===== src/rtl/byte_word_loader.sv =====
// Byte-to-word loader for the programming-load path.
// Packs received bytes into BYTES_PER_WORD-wide words, presents each word to
// memory with a held write strobe and an auto-incrementing byte address, and
// supports selectable byte order, partial-word flush with byte mask, a one-byte
// skid buffer while a write is in progress, sticky overrun and a word counter.
module byte_word_loader #(
    parameter int                    BYTES_PER_WORD = 4,
    parameter int                    ADDR_WIDTH     = 32,
    parameter logic [ADDR_WIDTH-1:0] BASE_ADDR      = {ADDR_WIDTH{1'b0}},
    parameter int                    WRITE_HOLD     = 16,
    parameter int                    BIG_ENDIAN     = 0
) (
    input  logic                          clk,
    input  logic                          reset,
    input  logic [7:0]                    DataIn,
    input  logic                          Ready,
    input  logic                          Flush,
    output logic [8*BYTES_PER_WORD-1:0]   DataOut,
    output logic [ADDR_WIDTH-1:0]         Address,
    output logic                          WriteEn,
    output logic [BYTES_PER_WORD-1:0]     ByteMask,
    output logic                          Busy,
    output logic                          Overrun,
    output logic [15:0]                   WordCount
);

    localparam int DW = 8 * BYTES_PER_WORD;
    localparam int CW = $clog2(BYTES_PER_WORD + 1);
    localparam int HW = (WRITE_HOLD > 1) ? $clog2(WRITE_HOLD) : 1;

    localparam logic [0:0] S_FILL  = 1'b0;
    localparam logic [0:0] S_WRITE = 1'b1;

    localparam logic [CW-1:0]         LAST_IDX  = CW'(BYTES_PER_WORD - 1);
    localparam logic [HW-1:0]         HOLD_LAST = HW'(WRITE_HOLD - 1);
    localparam logic [ADDR_WIDTH-1:0] ADDR_STEP = ADDR_WIDTH'(BYTES_PER_WORD);

    // Lane that byte k of a word lands in, according to the byte order.
    function automatic int lane_of(input int k);
        if (BIG_ENDIAN != 0) begin
            lane_of = BYTES_PER_WORD - 1 - k;
        end else begin
            lane_of = k;
        end
    endfunction

    // Byte mask covering the first n bytes of a word.
    function automatic logic [BYTES_PER_WORD-1:0] lanes_filled(input logic [CW-1:0] n);
        logic [BYTES_PER_WORD-1:0] m;
        m = {BYTES_PER_WORD{1'b0}};
        for (int k = 0; k < BYTES_PER_WORD; k++) begin
            if (k < int'(n)) begin
                m[lane_of(k)] = 1'b1;
            end else begin
                m[lane_of(k)] = 1'b0;
            end
        end
        return m;
    endfunction

    logic [0:0]    r_state;
    logic [DW-1:0] r_asm;
    logic [CW-1:0] r_cnt;
    logic [HW-1:0] r_hold;
    logic          r_skid_valid;
    logic [7:0]    r_skid_data;

    logic [DW-1:0] w_asm_next;
    logic [DW-1:0] w_first_word;
    logic [CW-1:0] w_cnt_after;
    logic          w_commit;
    logic          w_hold_done;
    logic          w_carry_valid;
    logic [7:0]    w_carry_byte;

    // Next assembly value, commit decision and the first byte of the next word.
    always_comb begin
        w_asm_next = r_asm;
        for (int k = 0; k < BYTES_PER_WORD; k++) begin
            w_asm_next[lane_of(k)*8 +: 8] = (Ready && (r_cnt == CW'(k)))
                                          ? DataIn
                                          : r_asm[lane_of(k)*8 +: 8];
        end
        w_cnt_after = r_cnt + {{(CW-1){1'b0}}, Ready};

        // A byte accepted together with Flush is part of the flushed word.
        w_commit = (r_state == S_FILL) &&
                   ((Ready && (r_cnt == LAST_IDX)) ||
                    (Flush && (w_cnt_after != {CW{1'b0}})));

        w_hold_done = (r_state == S_WRITE) && (r_hold == HOLD_LAST);

        // A byte arriving on the last hold cycle with an empty skid buffer
        // goes straight into slot 0 of the next word instead of being lost.
        w_carry_valid = r_skid_valid || Ready;
        w_carry_byte  = r_skid_valid ? r_skid_data : DataIn;
        w_first_word  = {DW{1'b0}};
        w_first_word[lane_of(0)*8 +: 8] = w_carry_valid ? w_carry_byte : 8'h00;
    end

    // FILL/WRITE control, word assembly, skid buffer and all registered outputs.
    always_ff @(posedge clk or posedge reset) begin
        if (reset) begin
            r_state      <= S_FILL;
            r_asm        <= {DW{1'b0}};
            r_cnt        <= {CW{1'b0}};
            r_hold       <= {HW{1'b0}};
            r_skid_valid <= 1'b0;
            r_skid_data  <= 8'h00;
            DataOut      <= {DW{1'b0}};
            Address      <= BASE_ADDR;
            WriteEn      <= 1'b0;
            ByteMask     <= {BYTES_PER_WORD{1'b0}};
            Busy         <= 1'b0;
            Overrun      <= 1'b0;
            WordCount    <= 16'd0;
        end else begin
            case (r_state)
                S_FILL: begin
                    r_asm <= w_asm_next;
                    r_cnt <= w_cnt_after;
                    if (w_commit) begin
                        DataOut  <= w_asm_next;
                        ByteMask <= lanes_filled(w_cnt_after);
                        WriteEn  <= 1'b1;
                        Busy     <= 1'b1;
                        r_hold   <= {HW{1'b0}};
                        r_state  <= S_WRITE;
                    end else begin
                        r_state  <= S_FILL;
                    end
                end
                S_WRITE: begin
                    if (Ready && r_skid_valid) begin
                        Overrun <= 1'b1;
                    end else begin
                        Overrun <= Overrun;
                    end
                    if (w_hold_done) begin
                        WriteEn      <= 1'b0;
                        Busy         <= 1'b0;
                        r_state      <= S_FILL;
                        Address      <= Address + ADDR_STEP;
                        WordCount    <= WordCount + 16'd1;
                        r_asm        <= w_first_word;
                        r_cnt        <= w_carry_valid ? CW'(1) : {CW{1'b0}};
                        r_skid_valid <= 1'b0;
                        r_hold       <= {HW{1'b0}};
                    end else begin
                        r_hold <= r_hold + HW'(1);
                        if (Ready && !r_skid_valid) begin
                            r_skid_data  <= DataIn;
                            r_skid_valid <= 1'b1;
                        end else begin
                            r_skid_valid <= r_skid_valid;
                        end
                    end
                end
                default: begin
                    r_state <= S_FILL;
                end
            endcase
        end
    end

endmodule


===== config.mk =====
export PLATFORM = ihp-sg13g2
export DESIGN_NAME = byte_word_loader
export DESIGN_NICKNAME = d
export VERILOG_FILES = /design/src/rtl/byte_word_loader.sv
export SDC_FILE = /design/constraint.sdc
export NUM_CORES = 1
export LEC_CHECK = 0
export BUFFER_PORTS_ARGS = -buffer_cell sg13g2_buf_2
export CORE_UTILIZATION = 61
export DETAILED_ROUTE_END_ITERATION = 8
export HOLD_SLACK_MARGIN = 0.03
export PLACE_DENSITY = 0.91
export SYNTH_ARGS = -nofsm -noshare
export SYNTH_HDL_FRONTEND = slang
export SYNTH_SLANG_ARGS = --single-unit

===== constraint.sdc =====
create_clock -name clk -period 4.5 [get_ports clk]
set_input_delay 0.225 -clock clk [delete_from_list [all_inputs] [get_ports clk]]
set_output_delay 0.225 -clock clk [all_outputs]
set_load 0.01 [all_outputs]

# Word-level counts from Yosys, hierarchy flattened
# Index checks and enable logic that the tools add are counted.
dict set report totals {
  reg_bits 135
  output_inout_bits 87
  input_bits 12
  word_cells 75
}
dict set report op_classes {
  add_sub_neg 4
  eq_ne 6
  bitwise_logic 2
  reduce_logical 21
  n_lt_le_gt_ge 4
  muxes 26
}
# op n
set op_table {}
lappend op_table {{$pmux 32 s2} 1}
lappend op_table {{$mux 8} 6}
lappend op_table {{$add 32x3->32 const B} 1}
lappend op_table {{$mux 32} 1}
lappend op_table {{$add 16x1->16 const B} 1}
lappend op_table {{$mux 1} 11}
lappend op_table {{$reduce_and 2->1} 5}
lappend op_table {{$logic_and 1x1->1} 9}
lappend op_table {{$mux 4} 2}
lappend op_table {{$pmux 4 s2} 1}
lappend op_table {{$eq 3x2->1 const B} 2}
lappend op_table {{$lt 1x3->1 const A} 2}
lappend op_table {{$lt 2x3->1 const A} 2}
lappend op_table {{$pmux 3 s2} 1}
lappend op_table {{$add 4x1->4 const B} 1}
lappend op_table {{$eq 4x4->1 const B} 1}
lappend op_table {{$pmux 1 s2} 2}
lappend op_table {{$add 3x1->3} 1}
lappend op_table {{$eq 3x1->1 const B} 1}
lappend op_table {{$logic_not 3->1} 1}
lappend op_table {{$mux 3} 1}
lappend op_table {{$reduce_and 3->1} 1}
lappend op_table {{$reduce_bool 3->1} 1}
lappend op_table {{$logic_or 1x1->1} 2}
lappend op_table {{5 further kinds} 6}

# Longest topological paths before layout
# Gate-level depths: netlist of the first run.
dict set report logic_depth {
  word_depth 7
  depth_mapped 7
  depth_no_buf 4
}

# Worst setup path after synthesis of the first run
# OpenSTA, ideal clock, no wires.
dict set report synth_path {
  kind {input to register}
  start {in Ready}
  end {reg DataOut[10]}
  setup_ns 0.122
  slack_ns 3.300
  required_ns 4.378
  stages 7
  n_path_buf 3
  arrival_time_ns 1.079
  cell_sequence {buf_8 -> and4_2 -> nor4_2 -> and2_1 -> buf_8 -> buf_16 -> mux2_1}
}
dict set report synth_between {
  elab_chain_cells 6
  word_cells_on_any_way 9
  cone_classes {1 x add/sub; 1 x mux; 7 x reduce/logical}
}
# item line
set synth_lines {}
lappend synth_lines {{start: declaration} 16} ;# input logic Ready,
lappend synth_lines {{$add 3x1->3} 84} ;# w_cnt_after = r_cnt + {{(CW-1){1'b0}}, Ready};
lappend synth_lines {{$reduce_bool 3->1} 89} ;# (Flush && (w_cnt_after != {CW{1'b0}})));
lappend synth_lines {{$logic_and 1x1->1} 89}
lappend synth_lines {{$logic_or 1x1->1} 88} ;# ((Ready && (r_cnt == LAST_IDX)) ||
lappend synth_lines {{$logic_and 1x1->1} 87} ;# w_commit = (r_state == S_FILL) &&
lappend synth_lines {{$reduce_and 2->1 (no source line)} -}
lappend synth_lines {{end signal: assignment} 110} ;# DataOut <= {DW{1'b0}};
lappend synth_lines {{end signal: assignment} 123} ;# DataOut <= w_asm_next;
lappend synth_lines {{end: declaration} 18} ;# output logic [8*BYTES_PER_WORD-1:0] DataOut,
# Parallel ways exist; a longest one is shown, timed or not.
# A chain may end at the register's enable or synchronous reset.

# Final worst setup path of the first run
dict set report layout_path {
  start {reg r_cnt[0]}
  end {reg DataOut[20]}
}
dict set report layout_between {
  elab_chain_cells 6
  word_cells_on_any_way 11
  cone_classes {1 x add/sub; 2 x eq/ne; 1 x mux; 7 x reduce/logical}
}
# item line
set layout_lines {}
lappend layout_lines {{start: declaration} 63} ;# logic [CW-1:0] r_cnt;
lappend layout_lines {{start signal: assignment} 106} ;# r_cnt <= {CW{1'b0}};
lappend layout_lines {{start signal: assignment} 121} ;# r_cnt <= w_cnt_after;
lappend layout_lines {{start signal: assignment} 146} ;# r_cnt <= w_carry_valid ? CW'(1) : {CW{1'b0}};
lappend layout_lines {{$add 3x1->3} 84}
lappend layout_lines {{$reduce_bool 3->1} 89}
lappend layout_lines {{$logic_and 1x1->1} 89}
lappend layout_lines {{$logic_or 1x1->1} 88}
lappend layout_lines {{$logic_and 1x1->1} 87}
lappend layout_lines {{$reduce_and 2->1 (no source line)} -}
# Parallel ways exist; a longest one is shown, timed or not.

==> results of run 1 <==
-- flip-flops by register name, indices dropped and copies added, names as in the netlist --
signal        flops
r_cnt             3
WordCount        16
ByteMask          4
r_state           1
r_skid_valid      1
Address          30
r_skid_data       8
DataOut          32
Overrun           1
r_asm            32
Busy              1
r_hold            4
-- cell usage in the layout (no fill, tap or decap), drive strengths merged, types with 3 or more instances in the layout --
cell type	count
nand4	23
nor2	13
xnor2	38
nand3	21
and2	11
and3	28
a21oi	10
xor2	14
o21ai	13
a21o	28
inv	11
nand2b	3
nor3	5
and4	3
mux2	88
buf	198
nand2	33
dfrbpq	133
nor4	5
-- path summary, 6_finish.rpt --
kind	to	slack, ns	cells after the start
worst max register to register	DataOut[20]$_DFFE_PP0P_	2.49	7
max in group asynchronous	DataOut[20]$_DFFE_PP0P_	3.14	7
min in group asynchronous	Address[17]$_DFFE_PP0P_	0.13	2
worst min-delay path	r_skid_data[2]$_DFFE_PP0P_	0.07	2
worst min register to register	WordCount[15]$_DFFE_PP0P_	0.28	1
worst max-delay path	DataOut[20]$_DFFE_PP0P_	2.49	7
-- report_power, final --
group | internal [uW] | total (uW) | switching (uW)
clock network | 530 | 866 | 336
logic | 481 | 899 | 419
registers | 2110 | 2260 | 150
-- stage by stage --
stage / power (uW) / hold WS (ns) / instances / setup WS [ns]
after floorplan: 2919 / 0.2856 / 522 / 1.795
after global placement: 3115 / 0.2706 / 631 / 2.579
after detailed placement: 3168 / 0.2716 / 631 / 2.471
after CTS: 4032 / 0.04564 / 685 / 2.496
after global routing: 4206 / 0.03431 / 685 / 2.356
final: 4022 / 0.06552 / 685 / 2.489
-- final cells by class --
cell class / instances / area [sq um]
Sequential cell: 133 / 6516
Fill cell: 755 / 4993
Multi-Input combinational cell: 341 / 4404
Timing Repair Buffer: 149 / 1256
Clock buffer: 49 / 856.4
Inverter: 6 / 32.66
Clock inverter: 5 / 27.22
Tie cell: 2 / 14.52
-- layer usage --
layer	routed length [um]	up-vias
Metal5	8	-
Metal4	407	2
Metal3	8569	79
Metal2	11110	2090
Metal1	-	2248
-- cell families after synthesis --
logic type      count (synthesis)  synth area share
flops                         133            0.5674
mux                            88            0.1390
simple gates                  150            0.1296
xor+xnor                       52           0.06573
buf+inv                        46           0.04851
other cells                     1         0.0006320
compound gates                 51           0.04914
==> impl_summary.md, run 1 <==
Logic synthesis
The average cell area after synthesis is 22.04 sq um. The register bit count reported by yosys is 133. The cell count after synthesis is 521. By count the netlist is led by dfrbpq_1 (133), mux2_1 (88), xnor2_1 (38), nand2_1 (33). For this run, the leading register cell type out of synthesis is dfrbpq_1. By area the synthesized netlist is led by dfrbpq_1 (57%), mux2_1 (14%), xnor2_1 (4.8%), a21o_1 (3.1%), and3_1 (3.1%). The cell area after technology mapping is 11480 sq um. The distinct cell type count after synthesis is 29. Of the post-synthesis cell area, the dominant cell type holds 0.5674. The proportion of synthesized chip area in sequential cells is 0.5674. The Yosys warning count is 1.

Of all cell types, the one taking the most synthesized area is dfrbpq_1. The most common cell in the synthesized netlist is dfrbpq_1.

Floorplan
The floorplan die width is 172.2 um. The number of ports placed on the die boundary is 99. The flow inserted 0 tap cells. The core region is 18100 sq um. The floorplan has 35 rows. The initial core utilization is 0.6345.

In this run the vertical extent of the chip is 172.2 um. The overall die area is 29650 sq um.

Clock network
TritonCTS created 49 clock buffers. TritonCTS built the clock tree. The post-CTS clock slew at the launch and capture registers of the worst setup and hold paths is 0.04 ns. The number of buffers on the longest clock path is 3.

The deepest level of the CTS H-tree is 5. The number of gates given a new drive strength after cts is 0. The cts-stage hold buffer count is 0. The later-pin clock latency in the skew report is 0.43 ns.

The number of post-CTS setup repair buffers is 0. The total number of clock tree sinks is 133. CTS placed an instance of buf_4 at the clock tree root.

Timing
The number of pins with negative max-slew slack in the final report was 0. Headroom to the max-slew limit came out at 0.8097. The highest clock rate is 497.4 MHz.

For the finished layout, the period the worst path requires is 2.011 ns. Setup violations remaining at the end of the flow were counted as 0. Setup repair after global routing left no endpoint under its margin. The post-route fraction of the period consumed by the critical path is 0.4468. The pin slew with the least headroom to its limit is 0.4772 ns. The final hold violation count is 0. Across the routed clock network, the largest skew measured is 0.01089 ns. Summed over all failing endpoints, the final setup total negative slack is 0 ns.

The max-fanout violation count is 1.

Run status
The flow ran to the end, but the final reports show violations. The final reports fail on max-fanout violations.

Flow run
The tool flagged a number of max-cap violations equal to 0.

Placed design
At the end of routability-driven placement, the weighted congestion stood at 0.5281. Buffers placed on the I/O ports in this run total 96. The post-placement cell area is 12220 sq um.

After legalization and detailed placement, the total HPWL measured 14.99 mm.

Routing
The first detailed-routing pass took 4 iterations. The average via count per standard cell is 6.451. The remaining design rule violation count is 0. After detailed routing, the total wire length is 20.10 mm.

The overall via count from detail_route is 4419. The final antenna-violating net count is 0. Dividing the detail-routed wire length by the instance count gives 29.34 um. The number of violations reported at the end of detailed-routing iteration 0 is 269.

Setup path
The critical path goes through and4_2, nor4_2, and2_1, buf_1, buf_1, buf_1, mux2_1. STA puts the critical path data required time at 4.80 ns. The critical path is of the register to register type. The number of buffer and inverter stages on the critical path is 3. At the worst endpoint, the arrival time is 2.31 ns.

The launching point of the worst reg2reg path is r_cnt[0]$_DFFE_PP0P_. The kind of start point of the critical path is a register. Among cell families on the critical path, the largest total delay comes from buffers and inverters. Of all nets on the critical path, the largest fanout is 8.

The critical path launch point is r_cnt[0]$_DFFE_PP0P_. On the worst path, the slowest cell contributes a delay of 0.28 ns. Counting stages on the worst path, the most repeated cell is buf_1. The critical path endpoint category is a register. The slowest library cell on the worst path is and2_1.

Worst hold path
The type of the most critical hold path is primary input to register. The startpoint identified for the worst hold timing path is DataIn[2].

GRT
Metal2 is the most crowded layer. The total congestion overflow is 0. In the global route stage, Metal2 resource usage came out at 0.2410.

In the global route stage, Metal4 resource usage came out at 0.002301. The number of antenna violations at the first check in global routing was 0. The first global-routing pass estimated 31.90 mm of wire.

For this run, global-route usage on Metal3 was measured as 0.1401. The number of global-route vias before repair is 4742. For this run, the total global-route usage over all layers was measured as 0.09310. The pin count of the biggest net entering global routing is 17.

Layout
0 antenna diodes ended up in the layout. The total non-filler cell area in the finished layout is 13110 sq um. The number of nets in the finished design is 694. Measured on the finished design, the core utilization comes to 0.7241. The share of final-layout standard cells stronger than drive strength 1 is 0.2175. The area added between synthesis and finish is 14.13%.

Power and ir drop
IR analysis of the VDD net gives a maximum drop of 3.965 mV. For this design the ratio of total power to cell area is 306.9 nW/um^2. The reported leakage power is 0.4077 uW.
Power figures use the tool's default switching activity.
==> run 2: changes to the inputs <==
--- a/config.mk
+++ b/config.mk
@@ -5,11 +5,12 @@
 export SDC_FILE = /design/constraint.sdc
 export NUM_CORES = 1
 export LEC_CHECK = 0
+export ABC_AREA = 1
 export BUFFER_PORTS_ARGS = -buffer_cell sg13g2_buf_2
-export CORE_UTILIZATION = 61
+export CORE_UTILIZATION = 51
 export DETAILED_ROUTE_END_ITERATION = 8
 export HOLD_SLACK_MARGIN = 0.03
-export PLACE_DENSITY = 0.91
+export PLACE_DENSITY = 0.82
 export SYNTH_ARGS = -nofsm -noshare
 export SYNTH_HDL_FRONTEND = slang
 export SYNTH_SLANG_ARGS = --single-unit
==> constraint.sdc (replaced) <==
create_clock -name clk -period 1.6 [get_ports clk]
set_input_delay 0.08 -clock clk [delete_from_list [all_inputs] [get_ports clk]]
set_output_delay 0.08 -clock clk [all_outputs]
set_load 0.01 [all_outputs]
==> run 2 against run 1 <==
Net effect:
- the run ends with max-fanout violations, negative setup slack unresolved
- flip-flop and latch count unchanged
- fmax increased by 19%
- area after synthesis decreased by 6.5%
- highest routed layer unchanged
- non-clock buffer count increased by 46
- clock-buffer cell count unchanged
- cell count increased by 19%
- largest cell class unchanged
- sequential share of layout area decreased by 2.8 points
==> impl_summary.md, run 2 <==
Clock network
The number of buffers on the longest clock path is 3. The number of clock buffers added by TritonCTS is 49. The post-CTS clock slew at the launch and capture registers of the worst setup and hold paths is 0.03 ns. The clock tree from TritonCTS is done.

The clock net in this run drives a total of 133 sinks. The H-tree generated during clock tree synthesis spans 5 levels. The later-pin clock latency in the skew report is 0.36 ns.

The clock tree root driver cell is buf_8.

Routing
The remaining design rule violation count is 0. The detailed-route wire length per cell is 25.64 um. The overall via count from detail_route is 4788. The detailed-route wire length is 20.90 mm.

The first TritonRoute pass finished after 4 iterations. The wire length on Metal4 is 969 um. The number of violations reported at the end of detailed-routing iteration 0 is 368. The Metal2 layer wirelength in the final routing is 11.23 mm. The final antenna-violating net count is 0.

Using the TritonRoute via totals, the vias-per-cell ratio works out to 5.875. Detailed routing placed a total of 8.672 mm of wire on Metal3.

Logic synthesis
Counting flops and latches in the post-synthesis netlist gives 133. The cell type contributing the most total cell area after synthesis is dfrbpq_1. Summing every instance area after synthesis gives 10740 sq um. Among all flip-flop cells after synthesis, the most frequent one is dfrbpq_1. After synthesis, the netlist uses 24 different library cells. Each instance of the synthesized netlist takes up on average 18.20 sq um.

Measured against the total synthesized area, the mux share comes to 0.05746. Of the total synthesized cell area, the portion taken by XOR and XNOR cells is 0.05679. For this run, the register share of the synthesized area comes to 0.6069.

Yosys instantiated no cell more often than dfrbpq_1. Of the total synthesized cell area, the portion taken by AND, OR, NAND and NOR gates is 0.1300. The share of synthesized area in the top cell type comes to 0.6069. For this run, the number of Yosys warnings is 1. After synthesis, the cell types taking the most area are dfrbpq_1 (61%), nand2_1 (7.5%), o21ai_1 (6.3%), mux2_1 (5.7%), xnor2_1 (4.3%). The fraction of the mapped netlist area in compound gates was 0.09511. The largest family of logic cells by synthesized area is simple AND/OR/NAND/NOR gates. The commonest cells after synthesis are dfrbpq_1 (133), nand2_1 (111), o21ai_1 (75), inv_1 (71), mux2_1 (34). Synthesis produced 590 cells.

Floorplan
The floorplan die width is 180.1 um. The floorplan core area is 20750 sq um. 99 I/O pins were placed.

The number of placement rows is 38. The initial utilization of the core area, before any placement, comes to 0.5173. In this run the vertical extent of the chip is 180.1 um. The die covers 32430 sq um. The flow inserted 0 tap cells.

Timing
The final hold violation count is 0. The setup skew after layout is 0.006601 ns. The post-route fraction of the period consumed by the critical path is 1.057.

The smallest clock period supported by the final layout is computed as 1.692 ns. The normalized max-slew margin is 0.9101. For the pin with the worst max-slew slack, the measured transition is 0.2255 ns. The highest clock rate is 591.2 MHz. The number of pins with negative max-slew slack in the final report was 0.

The tightest hold path in the finished design has a slack of 0.05093 ns. After layout, the worst setup slack is -0.09152 ns. Setup repair after global routing could not meet its margin everywhere. The count of final setup violators is 7. The max-fanout violation count is 1.

GRT
The global-route wire length before repair is 33.08 mm. Across every metal layer, demand over resource in global routing totals 0.08603. The number of global-route vias before repair is 4948. The total congestion overflow is 0. Entering global routing, the biggest net connects 17 pins. The number of antenna violations at the first check in global routing came to 0.

Layout
The number of antenna repair diodes is 0. The area growth from synthesis to layout is 29.39%. The number of nets in the finished design is 824. The largest registers in the layout are DataOut (32), r_asm (32), Address (30). The library cell used most frequently in the layout, excluding fill and tap cells, is dfrbpq_1.

In the final layout, the share of cells above drive strength 1 is 0.2245. The final non-filler cell total is 815. In the layout the commonest cells are dfrbpq_1 (133), buf_2 (106), nand2_1 (104).

Placed design
The number of buffers added on ports is 96. The congestion estimate from routability-driven global placement came to 0.5242. Detailed placement ended at an HPWL of 15.01 mm.

Counting tap cells, the placed design contains a total of 740 instances.

Power and ir drop
The worst-case IR drop observed on VDD is 15.90 mV. The analysis attributes to cell leakage a power of 0.5446 uW. In this run the power density over the cells is 917.4 nW/um^2.

Setup path
The worst setup path is launched from a register. The cell family contributing the most delay on the critical path is simple AND/OR/NAND/NOR gates. The critical path is of the register to register type. The critical path endpoint category is a register. On the critical path, the stage with the largest delay is an instance of dfrbpq_1. The largest stage delay on the critical path is 0.19 ns.

Data on the critical path arrives at its endpoint at 1.93 ns. Together, buffers and inverters on the worst path number 1. The required time of the worst setup path is 1.84 ns. Along the worst path, the maximum fanout reaches 4. For flop-to-flop paths, the worst setup slack is -0.09 ns. Walking the worst path, the cells encountered are nand2_1, nor2_2, nand4_1, nor3_2, nand4_1, nor3_2, nand4_1, buf_2, nor2_2, nand3_1, nand2_1, nand2_1.

Run status
The final reports fail on max-fanout violations, negative setup slack. The flow ran to the end, but the final reports show violations.

Flow run
Across the run, the number of max-cap violations was 0.

Worst hold path
The type of the most critical hold path is primary input to register.
## run 2: changes by cell type after synthesis, sizes merged, moves of 8 or more
cell	before	now
nand2	33	111
inv	6	71
o21ai	13	75
mux2	88	34
and3	28	1
a21o	28	4
nand4	23	6
buf	40	25
nor2	13	28
a22oi	0	12
and2	11	0
nand3	21	13
## run 2: worst min-delay path: cells and delay by family
kind	cells	cell delay, ns
AOI/OAI and AO/OA	1	0.10
buffers and inverters	2	0.19
## run 2: layer usage
metal / part of all wire / vias to the layer above / GRT usage
Metal1: - / 2472 / -
Metal2: 0.54 / 2170 / 0.2300
Metal3: 0.41 / 144 / 0.1257
Metal4: 0.046 / 2 / 0.0008259
Metal5: 0.0014 / - / 0
## run 2: layout make-up
class / instances / area (sq um)
Fill cell: 934 / 6862
Sequential cell: 133 / 6516
Multi-Input combinational cell: 360 / 3703
Timing Repair Buffer: 195 / 1735
Clock buffer: 49 / 1504
Inverter: 71 / 391.9
Clock inverter: 5 / 27.22
Tie cell: 2 / 14.52
## run 2: final timing paths
check	start	end	depth (start not counted)
min in group asynchronous	reset	DataOut[31]$_DFFE_PP0P_	3
max in group asynchronous	reset	r_asm[27]$_DFFE_PP0P_	5
max	Address[8]$_DFFE_PP0P_	Address[27]$_DFFE_PP0P_	12
min	DataIn[0]	r_skid_data[0]$_DFFE_PP0P_	3
min reg2reg	WordCount[15]$_DFFE_PP0P_	WordCount[15]$_DFFE_PP0P_	1
max reg2reg	Address[8]$_DFFE_PP0P_	Address[27]$_DFFE_PP0P_	12
## run 2: timing repair
item,CTS,global route
endpoints found under the setup margin,6,55
resized for setup,1,21
endpoints found under the hold margin,8,0
hold buffers,6,0
pin swaps,1,7
setup buffers,10,9
## run 2: cells by family (layout without fill, tap and decap cells)
family / count (synthesis) / after routing
and+or+nand+nor: 176 / 176
DFF: 133 / 133
AOI/OAI and AO/OA: 108 / 108
buffers and inverters: 96 / 320
xor gates and xnor gates: 42 / 42
muxes: 34 / 34
other: 1 / 2
## run 2: stage by stage
stage            util  TNS (ns)  setup slack, ns  cell area [sq um]  total power (uW)
2_1_floorplan       -         0          0.01504              10740              7574
3_3_place_gp   0.5817         0          0.03403              12070              8395
3_5_place_dp   0.5817  -0.08131         -0.03220              12070              8533
4_1_cts        0.6640         0         0.009243              13780             12760
5_1_grt        0.6693    -1.389          -0.2035              13890             13280
6_report       0.6693   -0.3532         -0.09152              13890             12740
## run 2: report_power, final
| part | internal (uW) | switching (uW) |
|---|---|---|
| registers | 5810 | 317 |
| logic | 1070 | 1380 |
| clock network | 2970 | 1200 |
==> run 3: changes to the inputs <==
--- a/config.mk
+++ b/config.mk
@@ -5,12 +5,11 @@
 export SDC_FILE = /design/constraint.sdc
 export NUM_CORES = 1
 export LEC_CHECK = 0
-export ABC_AREA = 1
 export BUFFER_PORTS_ARGS = -buffer_cell sg13g2_buf_2
 export CORE_UTILIZATION = 51
 export DETAILED_ROUTE_END_ITERATION = 8
 export HOLD_SLACK_MARGIN = 0.03
-export PLACE_DENSITY = 0.82
+export PLACE_DENSITY = 0.81
 export SYNTH_ARGS = -nofsm -noshare
 export SYNTH_HDL_FRONTEND = slang
 export SYNTH_SLANG_ARGS = --single-unit
==> constraint.sdc (replaced) <==
create_clock -name clk -period 1.6 [get_ports clk]
set_input_delay 0.08 -clock clk [delete_from_list [all_inputs] [get_ports clk]]
set_output_delay 0.08 -clock clk [all_outputs]
set_load 0.005 [all_outputs]
==> run 3 against run 2 <==
Net effect:
- the run ends with max-fanout violations unresolved
- total power increased by 1.9%
- die area grew 5.6%
- hold slack better by 0.0068 ns
- fmax up 17%
- worst setup slack better by 0.25 ns
- register-to-register slack better by 0.25 ns
- core utilization down 3.2 points
- via count down 7.5%
- combinational power hardly changed
- clock skew is 0.00073 ns higher
- critical endpoint is now DataOut[23]$_DFFE_PP0P_
==> impl_summary.md, run 3 (synthesized netlist as in run 1, its figures left out) <==
Run status
The flow ran to the end, but the final reports show violations. The checks that failed: max-fanout violations.

Power and ir drop
The internal portion of the total power is 10300 uW. Total power for the finished layout comes to 12990 uW. The peak supply drop is 8.329 mV. Summed over all cells, the static leakage comes to 0.6159 uW.

The combinational fraction of design power is 0.190. The share of power burned in registers is 0.490. The proportion of total power due to net switching is 0.2072. The power density of the placed cells is 922.3 nW/um^2.

For this design the total switching power over the nets is 2691 uW. The share of total power dissipated in the clock network is 0.320.

Layout
The number of nets in the finished design is 722. The largest registers in the layout are DataOut (32), r_asm (32), Address (30). The most common library cell in the layout ignoring fill and taps is dfrbpq_1.

The share of final-layout standard cells stronger than drive strength 1 is 0.2188. The final core utilization is 0.6378. Compared with the post-synthesis result, the final layout area differs by 22.63%. The final non-filler cell total is 713. The number of antenna diodes in the final layout is 0. In the layout the commonest cells are dfrbpq_1 (133), buf_2 (98), mux2_1 (88). The total non-filler cell area in the finished layout is 14080 sq um.

Timing
At the pin with the least slew margin, the transition time is 0.3240 ns. The clock arrives with 0.007335 ns of skew. The count of final setup violators is 0. The number of pins with negative max-slew slack in the final report was 0. The max-fanout violation count was 1.

Setup total negative slack on the finished layout was measured at 0 ns. The worst pin sits at a relative slew slack of 0.8708. The final hold violation count is 0. Timing would allow up to 694.0 MHz.

Of the available clock period, the critical path in the final layout requires 0.9006. Setup repair after global routing left no endpoint under its margin. The time the worst path needs with I/O delays and setup is 1.441 ns.

Clock network
Once the clock tree was built, the resizer swapped 0 gates to a different size. The number of clock buffers inserted by TritonCTS is 49. The deepest level of the CTS H-tree is 5. The clock tree from TritonCTS is done.

The longest clock path from root to sink contains 3 buffers. The clock tree root driver cell is buf_8. The total number of clock tree sinks is 133. The later-pin clock latency in the skew report is 0.37 ns.

Clock-pin slew was measured on the worst setup and hold paths at 0.02 ns.

Placed design
At the end of routability-driven placement, the weighted congestion stood at 0.5185. The estimated wirelength of the detail-placed design is 15.29 mm. Counting tap cells, the placed design contains a total of 646 instances. Once placement finished, the instance area stood at 12360 sq um.

During placement, the flow inserted port buffers numbering 96.

Setup path
The kind of start point of the critical path is a register. The slowest library cell on the worst path is and2_1. Setup slack on the worst reg-to-reg path comes out at 0.16 ns.

In this design, the largest share of critical-path delay is due to simple AND/OR/NAND/NOR gates. STA classifies the critical path endpoint as a register. The signal arrival time at the worst endpoint is 1.68 ns. Measured in cells, the most critical reg-to-reg path has a length of 5. Along the worst path, the maximum fanout reaches 8. The worst setup path is of the register to register kind. The number of buffer and inverter stages on the critical path is 1.

The launching point of the worst reg2reg path is r_cnt[0]$_DFFE_PP0P_. The worst reg2reg path endpoint is DataOut[23]$_DFFE_PP0P_. The required time of the worst setup path is 1.84 ns.

Counting buffers and inverters, the worst setup path is 5 cells deep. Traced cell by cell, the critical path runs through and4_2, nor4_2, and2_1, buf_1, mux2_1. The largest stage delay on the critical path is 0.28 ns.

Floorplan
During I/O placement, the number of pins put on the boundary was 99. For this configuration, the core starts out at a cell density of 0.5201. In this run the core area contains 39 standard-cell rows. In this run the vertical extent of the chip is 185.1 um.

The tap cell count is 0. The region available for standard cell placement spans 22080 sq um. The die is 185.1 um wide. The floorplan step defined a die boundary enclosing 34250 sq um.

Worst hold path
For hold timing, the worst endpoint is r_cnt[0]$_DFFE_PP0P_. The instance count along the most critical hold path is 3. In this run the most critical hold path is launched from Ready.

The min-delay analysis places its worst path in the category primary input to register.

Routing
The wire length on Metal4 is 585 um. The final layout contains routed wiring with a total length of 20.69 mm. After detailed routing, the Metal3 layer carries 8.812 mm of wire. The detailed router finished its first iteration with 226 violations. The Metal2 layer wirelength in the final routing is 11.29 mm. Dividing the detail-routed wire length by the instance count gives 29.02 um. The first detailed-routing pass took 4 iterations. The overall via count from detail_route is 4428. The remaining design rule violation count is 0. Dividing the detail-routed via count by the number of cells gives 6.210. The detail route stage leaves a number of antenna-violating nets equal to 0.

GRT
The pin count of the biggest net entering global routing is 17. The global-route wire length before repair is 32.80 mm. The number of global-route vias before repair came to 4749. The number of antenna violations at the first check in global routing is 0.

The overall global routing resource usage is 0.08291. The total congestion overflow is 0.

Flow run
The reported max-cap violation count is 0.
run 3: cell count changes in the layout (fill, tap and decap cells not counted), sizes merged, moves of 8 or more:
cell / change
nand2: -78
inv: -65
o21ai: -62
mux2: +54
and3: +27
a21o: +24
buf: -20
nand4: +17
nor2: -15
a22oi: -12
and2: +11
nand3: +8
run 3: what timing repair did:
item,4_1_cts,5_1_grt
hold buffers,8,0
endpoints found under the hold margin,8,0
setup buffers,0,5
setup endpoints to repair,0,11
run 3: through the flow:
step	hold WS [ns]	setup WS (ns)
CTS	0.04610	0.04198
finish	0.05774	0.1591
global placement	0.2719	0.1290
floorplan	0.2092	0.1497
detailed placement	0.2752	0.04672
global route	0.05930	0.06371
run 3: final cells by class:
| type | instances | area, sq um |
|---|---|---|
| fill | 1025 | 7996 |
| sequential | 133 | 6516 |
| multi-input combinational | 341 | 4404 |
| timing repair buffer | 177 | 1582 |
| clock buffer | 49 | 1504 |
| inverter | 6 | 34.47 |
| clock inverter | 5 | 27.22 |
| tie | 2 | 14.52 |
run 3: layer usage:
metal,track usage,part of all wire,vias to the layer above
Metal5,0,0,-
Metal4,0.002226,0.028,0
Metal3,0.1266,0.43,86
Metal2,0.2119,0.55,2031
Metal1,-,-,2311
run 3: worst max path at each step:
stage                               start                  endpoint  slack (ns)
floorplan                           reset   Address[10]$_DFFE_PP0P_        0.15
detailed placement  r_hold[0]$_DFFE_PP0P_   Address[30]$_DFFE_PP0P_        0.05
global route        r_hold[0]$_DFFE_PP0P_  WordCount[9]$_DFFE_PP0P_        0.06
CTS                 r_hold[1]$_DFFE_PP0P_   Address[30]$_DFFE_PP0P_        0.04
global placement    r_hold[1]$_DFFE_PP0P_   Address[28]$_DFFE_PP0P_        0.13
finish               r_cnt[0]$_DFFE_PP0P_   DataOut[23]$_DFFE_PP0P_        0.16
run 3: worst reg2reg max path: stages, from the launching register on:
cell and delay [ns]:
dfrbpq_1 0.24, and4_2 0.14, nor4_2 0.18, and2_1 0.28, buf_1 0.26, mux2_1 0.21
run 3: power groups by stage:
stage | Combinational [uW] | Clock [uW] | Sequential (uW)
after floorplan | 1840 | 0 | 6270
after global placement | 2370 | 0 | 6340
after detailed placement | 2450 | 0 | 6400
after CTS | 2480 | 4200 | 6360
after global routing | 2740 | 4380 | 6450
final | 2470 | 4150 | 6360
